`src/rtl/sipo_pkg.sv`:
```
// Shared types and width helpers for the framed SIPO controller.
package sipo_pkg;

    typedef enum logic {
        IDLE  = 1'b0,
        SHIFT = 1'b1
    } state_t;

    // Counter width for a count of n items; never narrower than one bit.
    function automatic int cnt_width(input int n);
        return (n > 1) ? $clog2(n) : 1;
    endfunction

endpackage

```
`src/rtl/sipo_shift_en.sv`:
```
// Serial-in shift stage with enable and synchronous clear.
// 'word' is the DATA_WIDTH-bit value formed by the stored bits plus the bit
// currently on din, so a completing bit can be handed off on the same edge.
// Only DATA_WIDTH-1 bits need storage: the newest bit always comes from din.
module sipo_shift_en #(
    parameter int DATA_WIDTH = 16
) (
    input  logic                  clk,
    input  logic                  resetn,
    input  logic                  en,
    input  logic                  clr,
    input  logic                  din,
    output logic [DATA_WIDTH-1:0] word
);

    logic [DATA_WIDTH-2:0] shift_reg;

    // Assemble the shifted-in word bit by bit: LSB from din, the rest from storage.
    genvar gi;
    generate
        for (gi = 0; gi < DATA_WIDTH; gi++) begin : g_word
            if (gi == 0) begin : g_lsb
                assign word[gi] = din;
            end else begin : g_upper
                assign word[gi] = shift_reg[gi-1];
            end
        end
    endgenerate

    // Clear has priority over a shift.
    always_ff @(posedge clk or negedge resetn) begin
        if (!resetn) begin
            shift_reg <= '0;
        end else if (clr) begin
            shift_reg <= '0;
        end else if (en) begin
            shift_reg <= word[DATA_WIDTH-2:0];
        end
    end

endmodule

```
`src/rtl/sipo_frame_ctrl.sv`:
```
// Frame sequencer for a serial-in parallel-out shifter: counts bits into
// words and words into frames, and hands each word to a one-entry
// valid/ready output buffer with a sticky overflow flag.
module sipo_frame_ctrl
    import sipo_pkg::*;
#(
    parameter int DATA_WIDTH = 16,
    parameter int NUM_WORDS  = 4
) (
    input  logic                  clk,
    input  logic                  resetn,
    input  logic                  start,
    input  logic                  din_valid,
    input  logic                  din,
    output logic [DATA_WIDTH-1:0] dout,
    output logic                  dout_valid,
    input  logic                  dout_ready,
    output logic                  dout_last,
    output logic                  busy,
    output logic                  overflow
);

    localparam int BCW = cnt_width(DATA_WIDTH);
    localparam int WCW = cnt_width(NUM_WORDS);
    localparam logic [BCW-1:0] LAST_BIT  = BCW'(DATA_WIDTH - 1);
    localparam logic [WCW-1:0] LAST_WORD = WCW'(NUM_WORDS - 1);

    state_t                state_reg;
    logic [BCW-1:0]        bit_cnt_reg;
    logic [WCW-1:0]        word_cnt_reg;
    logic                  busy_reg;
    logic                  overflow_reg;
    logic [DATA_WIDTH-1:0] dout_reg;
    logic                  dout_valid_reg;
    logic                  dout_last_reg;

    logic                  bit_take;
    logic                  word_done;
    logic                  buf_free;
    logic                  shift_en;
    logic                  shift_clr;
    logic [DATA_WIDTH-1:0] word_next;

    // A start pulse always wins over a bit arriving in the same cycle.
    assign bit_take  = (state_reg == SHIFT) && din_valid && !start;
    assign word_done = bit_take && (bit_cnt_reg == LAST_BIT);
    assign buf_free  = !dout_valid_reg || dout_ready;
    assign shift_en  = bit_take && !word_done;
    assign shift_clr = start || word_done;

    sipo_shift_en #(
        .DATA_WIDTH(DATA_WIDTH)
    ) u_shift (
        .clk    (clk),
        .resetn (resetn),
        .en     (shift_en),
        .clr    (shift_clr),
        .din    (din),
        .word   (word_next)
    );

    // Frame FSM with bit/word counters, busy and sticky overflow.
    always_ff @(posedge clk or negedge resetn) begin
        if (!resetn) begin
            state_reg    <= IDLE;
            bit_cnt_reg  <= '0;
            word_cnt_reg <= '0;
            busy_reg     <= 1'b0;
            overflow_reg <= 1'b0;
        end else begin
            case (state_reg)
                IDLE: begin
                    if (start) begin
                        state_reg    <= SHIFT;
                        bit_cnt_reg  <= '0;
                        word_cnt_reg <= '0;
                        overflow_reg <= 1'b0;
                        busy_reg     <= 1'b1;
                    end
                end
                SHIFT: begin
                    if (start) begin
                        bit_cnt_reg  <= '0;
                        word_cnt_reg <= '0;
                        overflow_reg <= 1'b0;
                    end else if (din_valid) begin
                        if (bit_cnt_reg == LAST_BIT) begin
                            bit_cnt_reg <= '0;
                            if (!buf_free) begin
                                overflow_reg <= 1'b1;
                            end
                            if (word_cnt_reg == LAST_WORD) begin
                                word_cnt_reg <= '0;
                                state_reg    <= IDLE;
                                busy_reg     <= 1'b0;
                            end else begin
                                word_cnt_reg <= word_cnt_reg + WCW'(1);
                            end
                        end else begin
                            bit_cnt_reg <= bit_cnt_reg + BCW'(1);
                        end
                    end
                end
                default: begin
                    state_reg <= IDLE;
                    busy_reg  <= 1'b0;
                end
            endcase
        end
    end

    // One-entry output buffer: fill on completion when free, else drain on accept.
    always_ff @(posedge clk or negedge resetn) begin
        if (!resetn) begin
            dout_reg       <= '0;
            dout_valid_reg <= 1'b0;
            dout_last_reg  <= 1'b0;
        end else if (word_done && buf_free) begin
            dout_reg       <= word_next;
            dout_valid_reg <= 1'b1;
            dout_last_reg  <= (word_cnt_reg == LAST_WORD);
        end else if (dout_valid_reg && dout_ready) begin
            dout_valid_reg <= 1'b0;
        end
    end

    assign dout       = dout_reg;
    assign dout_valid = dout_valid_reg;
    assign dout_last  = dout_last_reg;
    assign busy       = busy_reg;
    assign overflow   = overflow_reg;

endmodule

```
`config.mk`:
```
export PLATFORM = asap7
export DESIGN_NAME = sipo_frame_ctrl
export DESIGN_NICKNAME = d
export VERILOG_FILES = /design/src/rtl/sipo_pkg.sv /design/src/rtl/sipo_shift_en.sv /design/src/rtl/sipo_frame_ctrl.sv
export SDC_FILE = /design/constraint.sdc
export NUM_CORES = 1
export LEC_CHECK = 0
export BUFFER_PORTS_ARGS = -buffer_cell BUFx2_ASAP7_75t_R
export CAP_MARGIN = 20
export CORE_ASPECT_RATIO = 1.2
export CORE_MARGIN = 1.2
export CORE_UTILIZATION = 55
export CORNER = TC
export DETAILED_ROUTE_END_ITERATION = 10
export GPL_ROUTABILITY_DRIVEN = 0
export PLACE_DENSITY = 0.77
export SLEW_MARGIN = 5
export SYNTH_ARGS = -nofsm -noshare
export SYNTH_HDL_FRONTEND = slang
export SYNTH_HIERARCHICAL = 1
export SYNTH_MINIMUM_KEEP_SIZE = 0
export SYNTH_SLANG_ARGS = --single-unit
export TNS_END_PERCENT = 20
```
`constraint.sdc`:
```
# times in ps, capacitances in fF
create_clock -name clk -period 324 [get_ports clk]
set_input_delay 32.4 -clock clk [delete_from_list [all_inputs] [get_ports clk]]
set_output_delay 32.4 -clock clk [all_outputs]
set_load 1 [all_outputs]
```
`asap7_excerpts/config.mk`:
```
# Some lines of asap7/config.mk
# A value set with ?= is a default, which the design's own settings replace.
export DONT_USE_CELLS          = *x1p*_ASAP7* *xp*_ASAP7*
export DONT_USE_CELLS          += SDF* ICG*
export PLACE_DENSITY ?= 0.60
export MIN_ROUTING_LAYER       ?= M2
export MIN_CLK_ROUTING_LAYER   ?= M4
export MAX_ROUTING_LAYER       ?= M7
```
`asap7_excerpts/tech.lef`:
```
# Some lines of asap7/lef/asap7_tech_1x_201209.lef
LAYER M1
  TYPE ROUTING ;
  DIRECTION VERTICAL ;
  PITCH 0.036 ;
  WIDTH 0.018 ;
END M1
LAYER M2
  TYPE ROUTING ;
  DIRECTION HORIZONTAL ;
  WIDTH 0.018 ;
  PITCH 0.045 0.036 ;
END M2
LAYER M3
  TYPE ROUTING ;
  DIRECTION VERTICAL ;
  PITCH 0.036 ;
  WIDTH 0.018 ;
END M3
LAYER M4
  TYPE ROUTING ;
  DIRECTION HORIZONTAL ;
  PITCH 0.048 ;
  WIDTH 0.024 ;
END M4
LAYER M5
  TYPE ROUTING ;
  DIRECTION VERTICAL ;
  PITCH 0.048 ;
  WIDTH 0.024 ;
END M5
LAYER M6
  TYPE ROUTING ;
  DIRECTION HORIZONTAL ;
  PITCH 0.064 ;
  WIDTH 0.032 ;
END M6
LAYER M7
  TYPE ROUTING ;
  DIRECTION VERTICAL ;
  PITCH 0.064 ;
  WIDTH 0.032 ;
  TYPE ROUTING ;
  DIRECTION VERTICAL ;
END M7
# Some lines of asap7/lef/asap7sc7p5t_28_R_1x_220121a.lef
SITE asap7sc7p5t
  CLASS CORE ;
  SIZE 0.054 BY 0.270 ;
END asap7sc7p5t
```
`asap7_excerpts/setRC.tcl`:
```
# Some lines of asap7/setRC.tcl
# kohm/um and fF/um, for estimates until the routed wires are extracted.
set_layer_rc -layer M2 -resistance 4.62311E-02 -capacitance 1.84542E-01
set_layer_rc -layer M3 -resistance 3.63251E-02 -capacitance 1.53955E-01
set_layer_rc -layer M4 -resistance 2.03083E-02 -capacitance 1.89434E-01
set_layer_rc -layer M5 -resistance 1.93005E-02 -capacitance 1.71593E-01
set_layer_rc -layer M6 -resistance 1.18619E-02 -capacitance 1.76146E-01
set_layer_rc -layer M7 -resistance 1.25311E-02 -capacitance 1.47030E-01
set_wire_rc -signal -resistance 3.23151E-02 -capacitance 1.73323E-01
set_wire_rc -clock -resistance 5.13971E-02 -capacitance 1.44549E-01
```
`asap7_excerpts/cells.lib`:
```
/* Excerpt of the cell library that the flow read, with its values unchanged. It holds, for a
   selection of cell families, the type with the most instances after synthesis of the first run.
   Some cells of the worst setup path after layout of the first run are included. Some of that
   path's arcs have their delay table, in full. The other tables are samples, cut to their first
   index points. All files have the units and conditions of the first. Everything else is left out.
   */
/* asap7/lib/NLDM/asap7sc7p5t_INVBUF_RVT_TT_nldm_220122.lib.gz */
library (asap7sc7p5t_INVBUF_RVT_TT_nldm_211120) {
  delay_model : table_lookup;
  capacitive_load_unit (1,ff);
  leakage_power_unit : "1pW";
  time_unit : "1ps";
  voltage_unit : "1V";
  input_threshold_pct_fall : 50;
  input_threshold_pct_rise : 50;
  nom_temperature : 25;
  nom_voltage : 0.7;
  output_threshold_pct_fall : 50;
  output_threshold_pct_rise : 50;
  slew_lower_threshold_pct_fall : 10;
  slew_lower_threshold_pct_rise : 10;
  slew_upper_threshold_pct_fall : 90;
  slew_upper_threshold_pct_rise : 90;
  operating_conditions (PVT_0P7V_25C) {
    process : 1;
    temperature : 25;
    voltage : 0.7;
  }
  cell (INVx1_ASAP7_75t_R) {
    area : 0.04374;
    leakage_power () {
      value : 51.1588;
    }
    pin (Y) {
      direction : output;
      function : "!A";
    }
    pin (A) {
      direction : input;
      capacitance : 0.619928;
    }
  }
}
/* asap7/lib/NLDM/asap7sc7p5t_OA_RVT_TT_nldm_211120.lib.gz */
library (asap7sc7p5t_OA_RVT_TT_nldm_211120) {
  lu_table_template (delay_template_7x7_x1) {
    variable_1 : input_net_transition;
    variable_2 : total_output_net_capacitance;
  }
  cell (OA21x2_ASAP7_75t_R) {
    area : 0.10206;
    pin (Y) {
      direction : output;
      function : "(A1 * B) + (A2 * B)";
      timing () {
        related_pin : "A2";
        timing_sense : positive_unate;
        timing_type : combinational;
        cell_rise (delay_template_7x7_x1) {
          index_1 ("5, 10, 20, 40, 80, 160, 320");
          index_2 ("1.44, 2.88, 5.76, 11.52, 23.04, 46.08, 92.16");
          values ( \
            "20.4887, 24.1613, 30.5242, 42.2934, 65.2524, 110.895, 202.052", \
            "21.9589, 25.6327, 31.9927, 43.7654, 66.7226, 112.372, 203.535", \
            "25.0815, 28.7889, 35.1427, 46.9353, 69.8954, 115.543, 206.698", \
            "30.4579, 34.2161, 40.6171, 52.3912, 75.3931, 120.895, 212.078", \
            "37.5219, 41.3087, 47.7612, 59.6693, 82.7728, 128.479, 219.645", \
            "46.9983, 50.9958, 57.5729, 69.4294, 92.5003, 138.457, 229.699", \
            "59.203, 63.6629, 70.8794, 82.654, 105.725, 151.373, 243.092" \
          );
        }
      }
    }
    pin (A1) {
      direction : input;
      capacitance : 0.554684;
    }
    pin (A2) {
      direction : input;
      capacitance : 0.584891;
    }
    pin (B) {
      direction : input;
      capacitance : 0.572654;
    }
  }
}
/* asap7/lib/NLDM/asap7sc7p5t_SEQ_RVT_TT_nldm_220123.lib */
library (asap7sc7p5t_SEQ_RVT_TT_nldm_220123) {
  lu_table_template (delay_template_7x7) {
    variable_1 : input_net_transition;
    variable_2 : total_output_net_capacitance;
  }
  power_lut_template (passive_power_template_7x1) {
    variable_1 : input_transition_time;
  }
  cell (DFFASRHQNx1_ASAP7_75t_R) {
    area : 0.37908;
    leakage_power () {
      value : 288.555;
    }
    pin (QN) {
      direction : output;
      function : "IQN";
      timing () {
        related_pin : "CLK";
        timing_sense : non_unate;
        timing_type : rising_edge;
        cell_fall (delay_template_7x7) {
          index_1 ("5, 10, 20, 40, 80, 160, 320");
          index_2 ("0.72, 1.44, 2.88, 5.76, 11.52, 23.04, 46.08");
          values ( \
            "52.3163, 58.133, 67.2161, 80.6453, 102.26, 141.037, 216.121", \
            "54.0278, 59.8579, 68.9454, 82.3745, 103.994, 142.767, 217.848", \
            "57.3852, 63.2169, 72.3062, 85.7377, 107.359, 146.133, 221.215", \
            "63.0432, 68.8819, 77.9739, 91.4094, 113.046, 151.79, 226.828", \
            "71.2421, 77.1001, 86.1947, 99.6339, 121.274, 160.028, 235.072", \
            "82.509, 88.3227, 97.4044, 110.844, 132.466, 171.227, 246.26", \
            "97.6352, 103.419, 112.47, 125.896, 147.549, 186.348, 261.403" \
          );
        }
      }
    }
    pin (CLK) {
      direction : input;
      capacitance : 0.462899;
      internal_power () {
        when : "(!D * !RESETN * !SETN * !QN)";
        rise_power (passive_power_template_7x1) {
          index_1 ("5, 10, 20");
          values ( \
            "0.267014, 0.264108, 0.259228" \
          );
        }
      }
    }
    pin (D) {
      direction : input;
      capacitance : 0.561679;
    }
    pin (RESETN) {
      direction : input;
      capacitance : 0.73979;
    }
    pin (SETN) {
      direction : input;
      capacitance : 1.07945;
    }
    ff (IQN,IQNN) {
      clear : "!SETN";
      clocked_on : "CLK";
      next_state : "!D";
      preset : "!RESETN";
    }
  }
}
/* asap7/lib/NLDM/asap7sc7p5t_SIMPLE_RVT_TT_nldm_211120.lib.gz */
library (asap7sc7p5t_SIMPLE_RVT_TT_nldm_211120) {
  lu_table_template (delay_template_7x7_x1) {
    variable_1 : input_net_transition;
    variable_2 : total_output_net_capacitance;
  }
  cell (AND2x2_ASAP7_75t_R) {
    area : 0.08748;
    leakage_power () {
      value : 149.786;
    }
    pin (Y) {
      direction : output;
      function : "(A * B)";
    }
    pin (A) {
      direction : input;
      capacitance : 0.483326;
    }
    pin (B) {
      direction : input;
      capacitance : 0.526322;
    }
  }
  cell (OR5x1_ASAP7_75t_R) {
    area : 0.11664;
    pin (Y) {
      direction : output;
      function : "(A) + (B) + (C) + (D) + (E)";
      timing () {
        related_pin : "D";
        timing_sense : positive_unate;
        timing_type : combinational;
        cell_fall (delay_template_7x7_x1) {
          index_1 ("5, 10, 20, 40, 80, 160, 320");
          index_2 ("0.72, 1.44, 2.88, 5.76, 11.52, 23.04, 46.08");
          values ( \
            "44.6908, 49.2115, 56.4954, 68.3549, 88.8618, 127.063, 201.907", \
            "45.8259, 50.3696, 57.6235, 69.4994, 90.048, 128.197, 203.048", \
            "47.8468, 52.3726, 59.6515, 71.5095, 92.0576, 130.219, 205.047", \
            "51.3961, 55.9351, 63.1926, 75.0521, 95.6129, 133.757, 208.621", \
            "56.8545, 61.5112, 68.937, 80.9289, 101.544, 139.736, 214.59", \
            "64.6444, 69.4907, 77.1637, 89.4684, 110.467, 149.096, 224.027", \
            "76.0607, 81.3462, 89.5397, 102.439, 123.923, 162.694, 238.036" \
          );
        }
      }
    }
    pin (A) {
      direction : input;
      capacitance : 0.516661;
    }
    pin (B) {
      direction : input;
      capacitance : 0.469667;
    }
    pin (C) {
      direction : input;
      capacitance : 0.468006;
    }
    pin (D) {
      direction : input;
      capacitance : 0.468636;
    }
    pin (E) {
      direction : input;
      capacitance : 0.505944;
    }
  }
}
```
After elaboration in Yosys (flattened, before gate mapping)
Cells that the tools add are included.
{"block": "word_totals", "word_cells": 72, "register_bits": 42, "mem_bits_ro": 0, "in_bits": 6, "n_memories": 0, "output_inout_bits": 20, "ramBits": 0, "latch_bits": 0}
{"block": "op_classes", "mux": 33, "n_eq_ne": 10, "n_shift": 0, "addsub": 2, "div": 0, "magnitude_cmp": 0, "bitwise_logic": 1, "reduce_logical": 17, "multipliers": 0}
{"op": "15-bit two-way mux", "n": 2}
{"op": "1-bit two-way mux", "n": 17}
{"op": "4-bit two-way mux", "n": 4}
{"op": "2-bit two-way mux", "n": 5}
{"op": "4-bit case mux with 2 select lines", "n": 1}
{"op": "1-bit logical AND", "n": 6}
{"op": "2-bit inequality test, second input constant", "n": 3}
{"op": "3-bit inequality test, second input constant", "n": 2}
{"op": "1-bit case mux with 2 select lines", "n": 3}
{"op": "5-bit AND reduction", "n": 1}
{"op": "4-bit by 1-bit adder with 4-bit output, second input constant", "n": 1}
{"op": "4-bit equality test, second input constant", "n": 1}
{"op": "2-bit by 1-bit inequality test with 1-bit output, second input constant", "n": 2}
{"op": "2-bit case mux with 2 select lines", "n": 1}
{"op": "4-bit AND reduction", "n": 1}
{"op": "2-bit nonzero test", "n": 2}
{"op": "1-bit logical NOT", "n": 3}
{"op": "3-bit by 2-bit inequality test with 1-bit output, second input constant", "n": 1}
{"op": "3-bit AND reduction", "n": 1}
{"op": "2-bit by 1-bit adder with 2-bit output, second input constant", "n": 1}
{"op": "2-bit equality test, second input constant", "n": 1}
{"op": "1-bit logical OR", "n": 2}
{"op": "2-bit AND reduction", "n": 1}
{"op": "1-bit NOT", "n": 1}

Logic depth before layout (Yosys ltp)
Gate-level depths: netlist of the first run.
{"block": "logic_depth", "word_depth": 7, "depth_mapped": 6, "depth_no_buf": 5}

Modules after synthesis
The synthesis of the first run kept the hierarchy.
{"module": "sipo_frame_ctrl", "instances": 1, "area_per_inst_um2": 17.977, "seq_area_each_um2": 10.235, "cells_each": 119}
{"module": "sipo_shift_en", "instances": 1, "area_per_inst_um2": 10.104, "seq_area_each_um2": 5.686, "cells_each": 68}

Worst setup path before layout of the first run
No wires, ideal clock.
{"block": "synth_timing", "path_kind": "flip-flop to flip-flop", "start": "reg bit_cnt_reg[0]", "end": "reg dout_last_reg (netlist: dout_last)", "n_path_buf": 2, "required_time_ps": 297.1, "arrival_time_ps": 256.0, "setup_slack_ps": 41.1, "stages_incl_launch_ff": 7, "synth_period_minus_slack_ps": 282.9, "setup_time_ps": 26.9, "cell_sequence": "DFFASRHQNx1 -> OR4x1 -> OR5x1 -> BUFx6f -> BUFx6f -> OR3x1 -> OAI21x1"}
{"block": "synth_between", "elab_chain_cells": 3}
{"element": "start: declaration", "line": "sipo_frame_ctrl.sv:29", "rtl": "logic [BCW-1:0] bit_cnt_reg;"}
{"element": "start signal: assignment", "line": "sipo_frame_ctrl.sv:100", "rtl": "bit_cnt_reg <= bit_cnt_reg + BCW'(1);"}
{"element": "4-bit equality test", "line": "sipo_frame_ctrl.sv:46", "rtl": "assign word_done = bit_take && (bit_cnt_reg == LAST_BIT);"}
{"element": "1-bit logical AND", "line": "sipo_frame_ctrl.sv:46"}
{"element": "1-bit logical AND", "line": "sipo_frame_ctrl.sv:118", "rtl": "end else if (word_done && buf_free) begin"}
{"element": "end signal: assignment", "line": "sipo_frame_ctrl.sv:121", "rtl": "dout_last_reg <= (word_cnt_reg == LAST_WORD);"}
{"element": "end: declaration", "line": "sipo_frame_ctrl.sv:35", "rtl": "logic dout_last_reg;"}
No other way between the ends.
A chain may end at the register's enable or synchronous reset.

Final worst setup path of the first run
{"block": "layout_timing", "start": "reg bit_cnt_reg[2]", "end": "reg dout_reg[15] (netlist: dout[15])"}
{"block": "layout_between", "elab_chain_cells": 3}
{"element": "4-bit equality test", "line": "sipo_frame_ctrl.sv:46"}
{"element": "1-bit logical AND", "line": "sipo_frame_ctrl.sv:46"}
{"element": "1-bit logical AND", "line": "sipo_frame_ctrl.sv:118"}
{"element": "end signal: assignment", "line": "sipo_frame_ctrl.sv:119", "rtl": "dout_reg <= word_next;"}
{"element": "end: declaration", "line": "sipo_frame_ctrl.sv:33", "rtl": "logic [DATA_WIDTH-1:0] dout_reg;"}
No other way between the ends.

The excerpt's cells in the synthesized netlist of the first run
{"cell": "DFFASRHQNx1", "n": 42, "total_area_um2": 15.921}
{"cell": "INVx1", "n": 38, "total_area_um2": 1.662}
{"cell": "AND2x2", "n": 18, "total_area_um2": 1.575}
{"cell": "OA21x2", "n": 3, "total_area_um2": 0.306}
{"cell": "OR5x1", "n": 1, "total_area_um2": 0.117}
{"cell": "other types (21)", "n": 85, "total_area_um2": 8.500}
{"cell": "total", "n": 187, "total_area_um2": 28.081}

Worst setup path after layout of the first run, arc by arc
Extracted parasitics: loads include the wires, and delays are computed at the effective capacitance, not at the whole load.
{"block": "layout_launch", "path_kind": "flip-flop to flip-flop", "launch_clk_at_ps": 53.0}
{"cell": "DFFASRHQNx1", "pins": "CLK->QN", "edge_in_out": "rise->fall", "input_wire_delay_ps": 0.0, "input_transition_ps": 35.7, "fanout": 3, "load_cap_fF": 2.95, "arc_delay_ps": 76.9}
{"cell": "OR4x1", "pins": "D->Y", "edge_in_out": "fall->fall", "input_wire_delay_ps": 0.2, "input_transition_ps": 39.0, "fanout": 2, "load_cap_fF": 1.26, "arc_delay_ps": 45.8}
{"cell": "OR5x1", "pins": "D->Y", "edge_in_out": "fall->fall", "input_wire_delay_ps": 0.1, "input_transition_ps": 18.2, "fanout": 11, "load_cap_fF": 9.04, "arc_delay_ps": 82.2}
{"cell": "INVx3", "pins": "A->Y", "edge_in_out": "fall->rise", "input_wire_delay_ps": 0.2, "input_transition_ps": 76.1, "fanout": 17, "load_cap_fF": 12.95, "arc_delay_ps": 43.9}
{"cell": "OA21x2", "pins": "A2->Y", "edge_in_out": "rise->rise", "input_wire_delay_ps": 3.2, "input_transition_ps": 58.4, "fanout": 1, "load_cap_fF": 0.63, "arc_delay_ps": 31.6}
{"block": "layout_capture", "arrival_time_ps": 337.2, "required_time_ps": 362.0, "setup_slack_ps": 24.8}

==> flow_metrics.tcl, run 1 <==
set metrics [dict create \
    vias 1766 \
    ys.flop_type "DFFASRHQNx1" \
    critPathLaunchType "register" \
    hold_violations 0 \
    synth-simple-area-share_pct 16.9 \
    post-synth-top-area-cell "DFFASRHQNx1" \
    relSlewSlack_pct 43.9 \
    hold_buffers 4 \
    cts_tree "built" \
    seq_area_frac_synth_pct 56.7 \
    routed-wl-m3_um 233 \
    drive_gt1_share_pct 35.1 \
    multi_input_area_um2 9.27 \
    n_fill_cell 263 \
    slowest_stage "OR5x1" \
    initial_utilization_pct 57.3 \
    synthArstFlopShare_pct 100 \
    antennaDiodeCount 0 \
    grt_setup_unrepaired "no" \
    pin_count 26 \
    totalWireLength_um 444 \
    seq_area_um2 15.9 \
    pwr_density_cell_mw_per_mm2 6290 \
    detailed_place_hpwl_um 316 \
    yosys.area.top_type_share_pct 56.7 \
    cellLeakagePower_uw 0.0243 \
    synth_comb_area_leader "simple AND/OR/NAND/NOR gates" \
    crit_path_max_incr_delay_ps 82 \
    syn_to_final_growth_pct 20.4 \
    worst_slew_pin_slew_ps 180 \
    wl_m2_um 158 \
    path_delay_family "simple AND/OR/NAND/NOR gates" \
    hp-class "in -> reg" \
    clockRootBuffer "BUFx2" \
    whs_ps 5.97 \
    postRouteAntennaNets 0 \
    syn_area_per_cell_um2 0.150 \
    min_period_ps 299 \
    post-route-period-util_pct 92.3 \
    cp.required_ps 362 \
    worstPathCellList "OR4x1 -> OR5x1 -> INVx3 -> OA21x2" \
    grt-ovfl-total 0 \
    ys_seq_elements 42 \
    synthTopCellsByCount "42 x DFFASRHQNx1, 38 x INVx1, 18 x AND2x2, 17 x NAND2x1, 14 x OA211x2" \
    yosysWarningCount 33 \
    via_per_inst 5.61 \
    fp.dieW_um 8.92 \
    dpl-instance-area_um2 32.7 \
    grt_pass1_vias 1686 \
    io_buffers 25 \
    syn-cell-area_um2 28.1 \
    synth_fa_ha_area_share_pct 0 \
    core_area_um2 49.0 \
    cts.clk_slew.worst_paths_ps 36 \
    m4WireLength_um 38 \
    crit_path_end_kind "register" \
    cts.path.max_buffers 2 \
    numCtsBuffers 5 \
    ir_drop_mv 3.29 \
    report.final.slew_viol_count 0 \
    drt_iter0_drc 25 \
    dieArea_um2 91.2 \
    worstPathMaxFanout 17 \
    clock_skew_ps 4.69 \
    max-cap-violations 0 \
    grt_pass1_wl_um 741 \
    synth.most_common_cell "DFFASRHQNx1" \
    synth_area_leaders "DFFASRHQNx1 57%, INVx1 5.9%, OA211x2 5.8%" \
    largest_register_ffs 16 \
    grt_max_degree 43 \
    status "finished clean" \
    setup_viol 0 \
    synth-compound-area-share_pct 15.0 \
    cp_num_buf_inv 1 \
    power_uw 213 \
    clk_latency_ps 53 \
    htreeDepth 2 \
    fin_nets 264 \
    cts.repair.resized 0 \
    die-height_um 10.2 \
    synthXorXnorAreaFrac_pct 1.14 \
    design_area_um2 33.8 \
    fmax_mhz 3340 \
    clock-sinks 42 \
    drt_pass1_iterations 2 \
    critPathArrivalTime_ps 337 \
    yosysUniqueCellTypes 26 \
    crit_type "reg -> reg" \
    final_util_pct 69.0 \
    placementRows 28 \
    track_usage_pct 6.40 \
    wl_per_cell_um 1.41 \
    finalSetupTns_ps 0 \
    syn_inst 187 \
    drc 0 \
    cts_setup_buffers 0 \
]
power by group:
| group | total, uW | internal [uW] | switching (uW) |
|---|---|---|---|
| Sequential | 99.6 | 96.3 | 3.32 |
| Combinational | 24.1 | 8.50 | 15.6 |
| Clock | 88.7 | 41.9 | 46.8 |
through the flow:
| step | setup WS [ps] | std cells |
|---|---|---|
| after CTS | 25.3 | 315 |
| after detailed placement | 30.9 | 303 |
| after global routing | 18.8 | 315 |
| after floorplan | 41.1 | 227 |
| after global placement | 34.9 | 303 |
| final | 24.8 | 315 |
layout make-up:
type	instances	area share, %
Timing Repair Buffer	33	7.46
Clock buffer	8	2.42
Tie cell	42	5.44
Multi-Input combinational cell	94	27.4
Sequential cell	42	47.1
Tap cell	56	4.83
Inverter	40	5.31
worst paths after layout:
check	slack, ps	end	cells past startpoint	from
hold reg to reg	55	dout_last	1	dout_last
hold / removal	6	overflow	3	start
max in group asynchronous	279	dout[0]	1	resetn
setup / recovery	25	dout[15]	4	bit_cnt_reg[2]
min in group asynchronous	9	u_shift/shift_reg[6]	1	resetn
setup reg to reg	25	dout[15]	4	bit_cnt_reg[2]
cells by family after synthesis:
group	after synthesis
compound gates	39
xor+xnor	2
buf+inv	49
flops	42
other cells	2
simple gates	53
per-layer routing:
layer / part of all wire [%] / vias up / GRT usage [%]
M1: - / 686 / -
M2: 36 / 968 / 12.5
M3: 52 / 94 / 14.3
M4: 8.6 / 18 / 2.23
M5: 2.9 / 0 / 2.05
M6: 0 / 0 / 0
M7: 0 / - / 0
worst reg2reg max path, stage by stage, from the launching register on:
cell and delay, ps:
DFFASRHQNx1 77, OR4x1 46, OR5x1 82, INVx3 44, OA21x2 35
placed cells by master, fill, tap and decap left out, drive strengths merged, types with 5 or more instances in the layout:
cell type and count:
NAND2 17, TIEHI 42, AND2 18, INV 40, AO21 16, DFFASRHQN 42
OR4 5, OA211 14, BUF 41
No activity file was read; power rests on OpenSTA's default activity.
==> run 2: changes to the inputs <==
CORE_ASPECT_RATIO = 1.5   (was 1.2)
==> flow_metrics.tcl, run 2 (synthesis results as in run 1) <==
set metrics [dict create \
    status "finished clean" \
    critPathArrivalTime_ps 344 \
    clock_skew_ps 6.24 \
    pwr_density_cell_mw_per_mm2 5780 \
    cp_num_buf_inv 1 \
    relSlewSlack_pct 40.9 \
    cellLeakagePower_uw 0.0235 \
    cts.clk_slew.worst_paths_ps 38 \
    layout_common_cells "42 x DFFASRHQNx1, 42 x TIEHIx1, 38 x INVx1, 36 x BUFx2, 18 x AND2x2" \
    slowest_stage "DFFASRHQNx1" \
    hp-class "in -> async" \
    wl_per_cell_um 1.38 \
    drc 0 \
    worst_slew_pin_slew_ps 189 \
    syn_to_final_growth_pct 19.5 \
    clockRootBuffer "BUFx2" \
    worstPathCellList "OR4x1 -> OR5x1 -> BUFx3 -> AND2x2 -> AO21x2" \
    cp.required_ps 373 \
    dpl-instance-area_um2 32.7 \
    crit_path_end_kind "register" \
    grtUsagem3_pct 13.6 \
    core_area_um2 48.4 \
    grt_util_m4_pct 1.99 \
    grt_pass1_wl_um 730 \
    antennaDiodeCount 0 \
    initial_utilization_pct 58.1 \
    grt_pass1_vias 1669 \
    cts_tree "built" \
    design_area_um2 33.6 \
    detailed_place_hpwl_um 310 \
    die-height_um 11.2 \
    cts.path.max_buffers 2 \
    drive_gt1_share_pct 34.6 \
    report.final.slew_viol_count 0 \
    grt_setup_unrepaired "no" \
    hold_violations 0 \
    drt_iter0_drc 84 \
    reg2reg_from "bit_cnt_reg[0]" \
    dieArea_um2 91.8 \
    min_period_ps 295 \
    grt-ovfl-total 0 \
    track_usage_pct 6.24 \
    top_usage_layer "M3" \
    reg2reg_depth 5 \
    whs_ps 2.91 \
    finalSetupTns_ps 0 \
    setup_ws_ps 29.2 \
    post-route-period-util_pct 91.0 \
    worstPathMaxFanout 16 \
    routed-wl-m3_um 236 \
    grt_max_degree 43 \
    io_buffers 25 \
    htreeDepth 2 \
    m2_usage_pct 12.6 \
    crit_type "reg -> reg" \
    fp.dieW_um 8.23 \
    path_delay_family "simple AND/OR/NAND/NOR gates" \
    via_per_inst 5.62 \
    largest_register_ffs 16 \
    postRouteAntennaNets 0 \
    numCtsBuffers 5 \
    pin_count 26 \
    setup_viol 0 \
    crit_path_max_incr_delay_ps 79 \
    placementRows 31 \
    m4WireLength_um 29 \
    totalWireLength_um 440 \
    fmax_mhz 3390 \
    critPathLaunchType "register" \
    vias 1794 \
    clk_latency_ps 54 \
    dp_slack_ps 37.6 \
    wl_m2_um 161 \
    max-cap-violations 0 \
    fin_nets 262 \
    ir_drop_mv 3.09 \
    path_depth 5 \
    cts_setup_buffers 0 \
    clock-sinks 42 \
    drt_pass1_iterations 2 \
    reg2reg_to "dout[11]" \
    regToRegSetupSlack_ps 29 \
]
-- run 2: how the worst max path moves through the flow --
| stage | endpoint | start | slack, ps |
|---|---|---|---|
| floorplan | dout_last | bit_cnt_reg[0] | 41 |
| global placement | dout[11] | bit_cnt_reg[2] | 43 |
| detailed placement | dout[11] | bit_cnt_reg[2] | 38 |
| CTS | dout[1] | bit_cnt_reg[2] | 31 |
| global route | dout[12] | bit_cnt_reg[0] | 19 |
| finish | dout[11] | bit_cnt_reg[0] | 29 |
-- run 2: where the power goes --
group	switching (uW)	total, uW	internal, uW
registers	3.33	99.6	96.3
logic	15.6	24.2	8.50
clock network	47.2	70.3	23.1
-- run 2: area by class of cell --
class	count	area [um2]
fill	270	14.8
multi-input combinational	94	9.27
inverter	40	1.79
clock inverter	1	0.0729
tap	62	1.81
tie	42	1.84
clock buffer	7	0.510
sequential	42	15.9
timing repair buffer	31	2.35
-- run 2: routing by layer --
layer,vias up,share of wire (%)
M7,-,0
M5,0,3.0
M1,682,-
M6,0,0
M3,75,54
M4,16,6.6
M2,1021,37
-- run 2: metrics by stage --
step           cells  total power [uW]  utilization (%)
3_3_place_gp     307               126             67.6
3_5_place_dp     307               126             67.6
5_1_grt          319               201             69.4
4_1_cts          319               195             69.4
6_report         319               194             69.4
2_1_floorplan    227               121                -
-- run 2: what timing repair did --
action,in CTS,in global routing
hold endpoints to repair,4,0
setup endpoints to repair,0,0
gates resized for setup,0,0
hold buffers,4,0
==> run 3: changes to the inputs <==
PLACE_DENSITY = 0.73   (was 0.77)
==> flow_metrics.tcl, run 3 (synthesis results as in run 1) <==
set metrics [dict create \
    min_period_ps 297 \
    cts.clk_slew.worst_paths_ps 35 \
    grt_pass1_wl_um 741 \
    reg2reg_to "dout[15]" \
    io_buffers 25 \
    layout_common_cells "42 x DFFASRHQNx1, 42 x TIEHIx1, 38 x INVx1, 34 x BUFx2, 18 x AND2x2" \
    grt-ovfl-total 0 \
    totalWireLength_um 444 \
    vias 1786 \
    placementRows 31 \
    fmax_mhz 3370 \
    syn_to_final_growth_pct 21.8 \
    track_usage_pct 6.31 \
    max-cap-violations 0 \
    fin_nets 265 \
    via_per_inst 5.55 \
    finalSetupTns_ps 0 \
    die-height_um 11.2 \
    pin_count 26 \
    largest_register_ffs 16 \
    drc 0 \
    whs_ps 3.74 \
    hp-class "in -> async" \
    antennaDiodeCount 0 \
    worstPathMaxFanout 17 \
    cts_tree "built" \
    htreeDepth 2 \
    fp.dieW_um 8.23 \
    pwr_density_cell_mw_per_mm2 6350 \
    ir_drop_mv 3.85 \
    numCtsBuffers 5 \
    dieArea_um2 91.8 \
    postRouteAntennaNets 0 \
    grt_pass1_vias 1672 \
    regToRegSetupSlack_ps 27 \
    worst_slew_pin_slew_ps 186 \
    clockRootBuffer "BUFx2" \
    critPathArrivalTime_ps 334 \
    cts.repair.resized 0 \
    initial_utilization_pct 58.1 \
    detailed_place_hpwl_um 327 \
    crit_type "reg -> reg" \
    report.final.slew_viol_count 0 \
    cts.path.max_buffers 2 \
    power_uw 217 \
    status "finished clean" \
    clock_skew_ps 4.30 \
    relSlewSlack_pct 41.9 \
    cp.required_ps 362 \
    hold_violations 0 \
    reg2reg_from "bit_cnt_reg[2]" \
    clk_latency_ps 53 \
    setup_viol 0 \
    wl_per_cell_um 1.38 \
    critPathLaunchType "register" \
    grt_max_degree 43 \
    grt_setup_unrepaired "no" \
    drt_pass1_iterations 2 \
    cellLeakagePower_uw 0.0248 \
    clock-sinks 42 \
    reg2reg_depth 4 \
    drt_iter0_drc 14 \
    drive_gt1_share_pct 35.4 \
    core_area_um2 48.4 \
    crit_path_end_kind "register" \
    stdcell_count 322 \
    dp_cells 310 \
    post-route-period-util_pct 91.6 \
]
-- run 3: changes by cell type in the layout (fill, tap and decap cells not counted) --
cell and delta:
BUFx6f +1, BUFx2 -2, BUFx3 +2, BUFx8 +3
INVx3 -1
-- run 3: worst max-delay path by stage --
stage                         from  slack (ps)        end
detailed placement  bit_cnt_reg[2]          34    dout[0]
global placement    bit_cnt_reg[2]          38   dout[15]
global route        bit_cnt_reg[0]          18   dout[11]
finish              bit_cnt_reg[2]          27   dout[15]
CTS                 bit_cnt_reg[2]          26    dout[0]
floorplan           bit_cnt_reg[0]          41  dout_last
-- run 3: critical path: stages, from the launching register on --
cell         delay [ps]
DFFASRHQNx1          77
OR4x1                47
OR5x1                81
INVx3                43
OA21x2               31
-- run 3: timing repair --
item / 4_1_cts / 5_1_grt
setup buffers: 0 / 0
hold endpoints to repair: 3 / 0
hold buffers: 4 / 0
-- run 3: cell type report --
class	instances	area, um2
flip-flops and latches	42	15.9
fillers	247	14.2
multi-input cells	94	9.27
repair buffers	34	2.67
tie cells	42	1.84
well taps	62	1.81
inverters	40	1.79
clock buffers	8	0.889
-- run 3: metal layers --
metal  wire length [um]  GRT usage (%)  part of all wire, %
M2                  147           12.0                   33
M3                  246           14.1                   55
M4                   35           2.21                  7.9
M5                   14           2.20                  3.2
M6                    0              0                    0
M7                    0              0                    0
-- run 3: where the power goes --
part | total, uW | switching (uW) | internal (uW) | leakage (uW)
Combinational | 24.3 | 15.6 | 8.73 | 0.0175
Sequential | 99.6 | 3.31 | 96.3 | 0.00624
Clock | 93.2 | 46.6 | 46.6 | 0.00106
Total | 217 | 65.5 | 152 | 0.0248
-- run 3: metrics by stage --
stage | setup slack, ps | util (%) | cell area, um2
6_report | 27.4 | 70.7 | 34.2
5_1_grt | 18.0 | 70.7 | 34.2
4_1_cts | 25.7 | 70.7 | 34.2
3_5_place_dp | 34.2 | 68.3 | 33.0
3_3_place_gp | 37.9 | 68.3 | 33.0
2_1_floorplan | 41.1 | - | 29.8
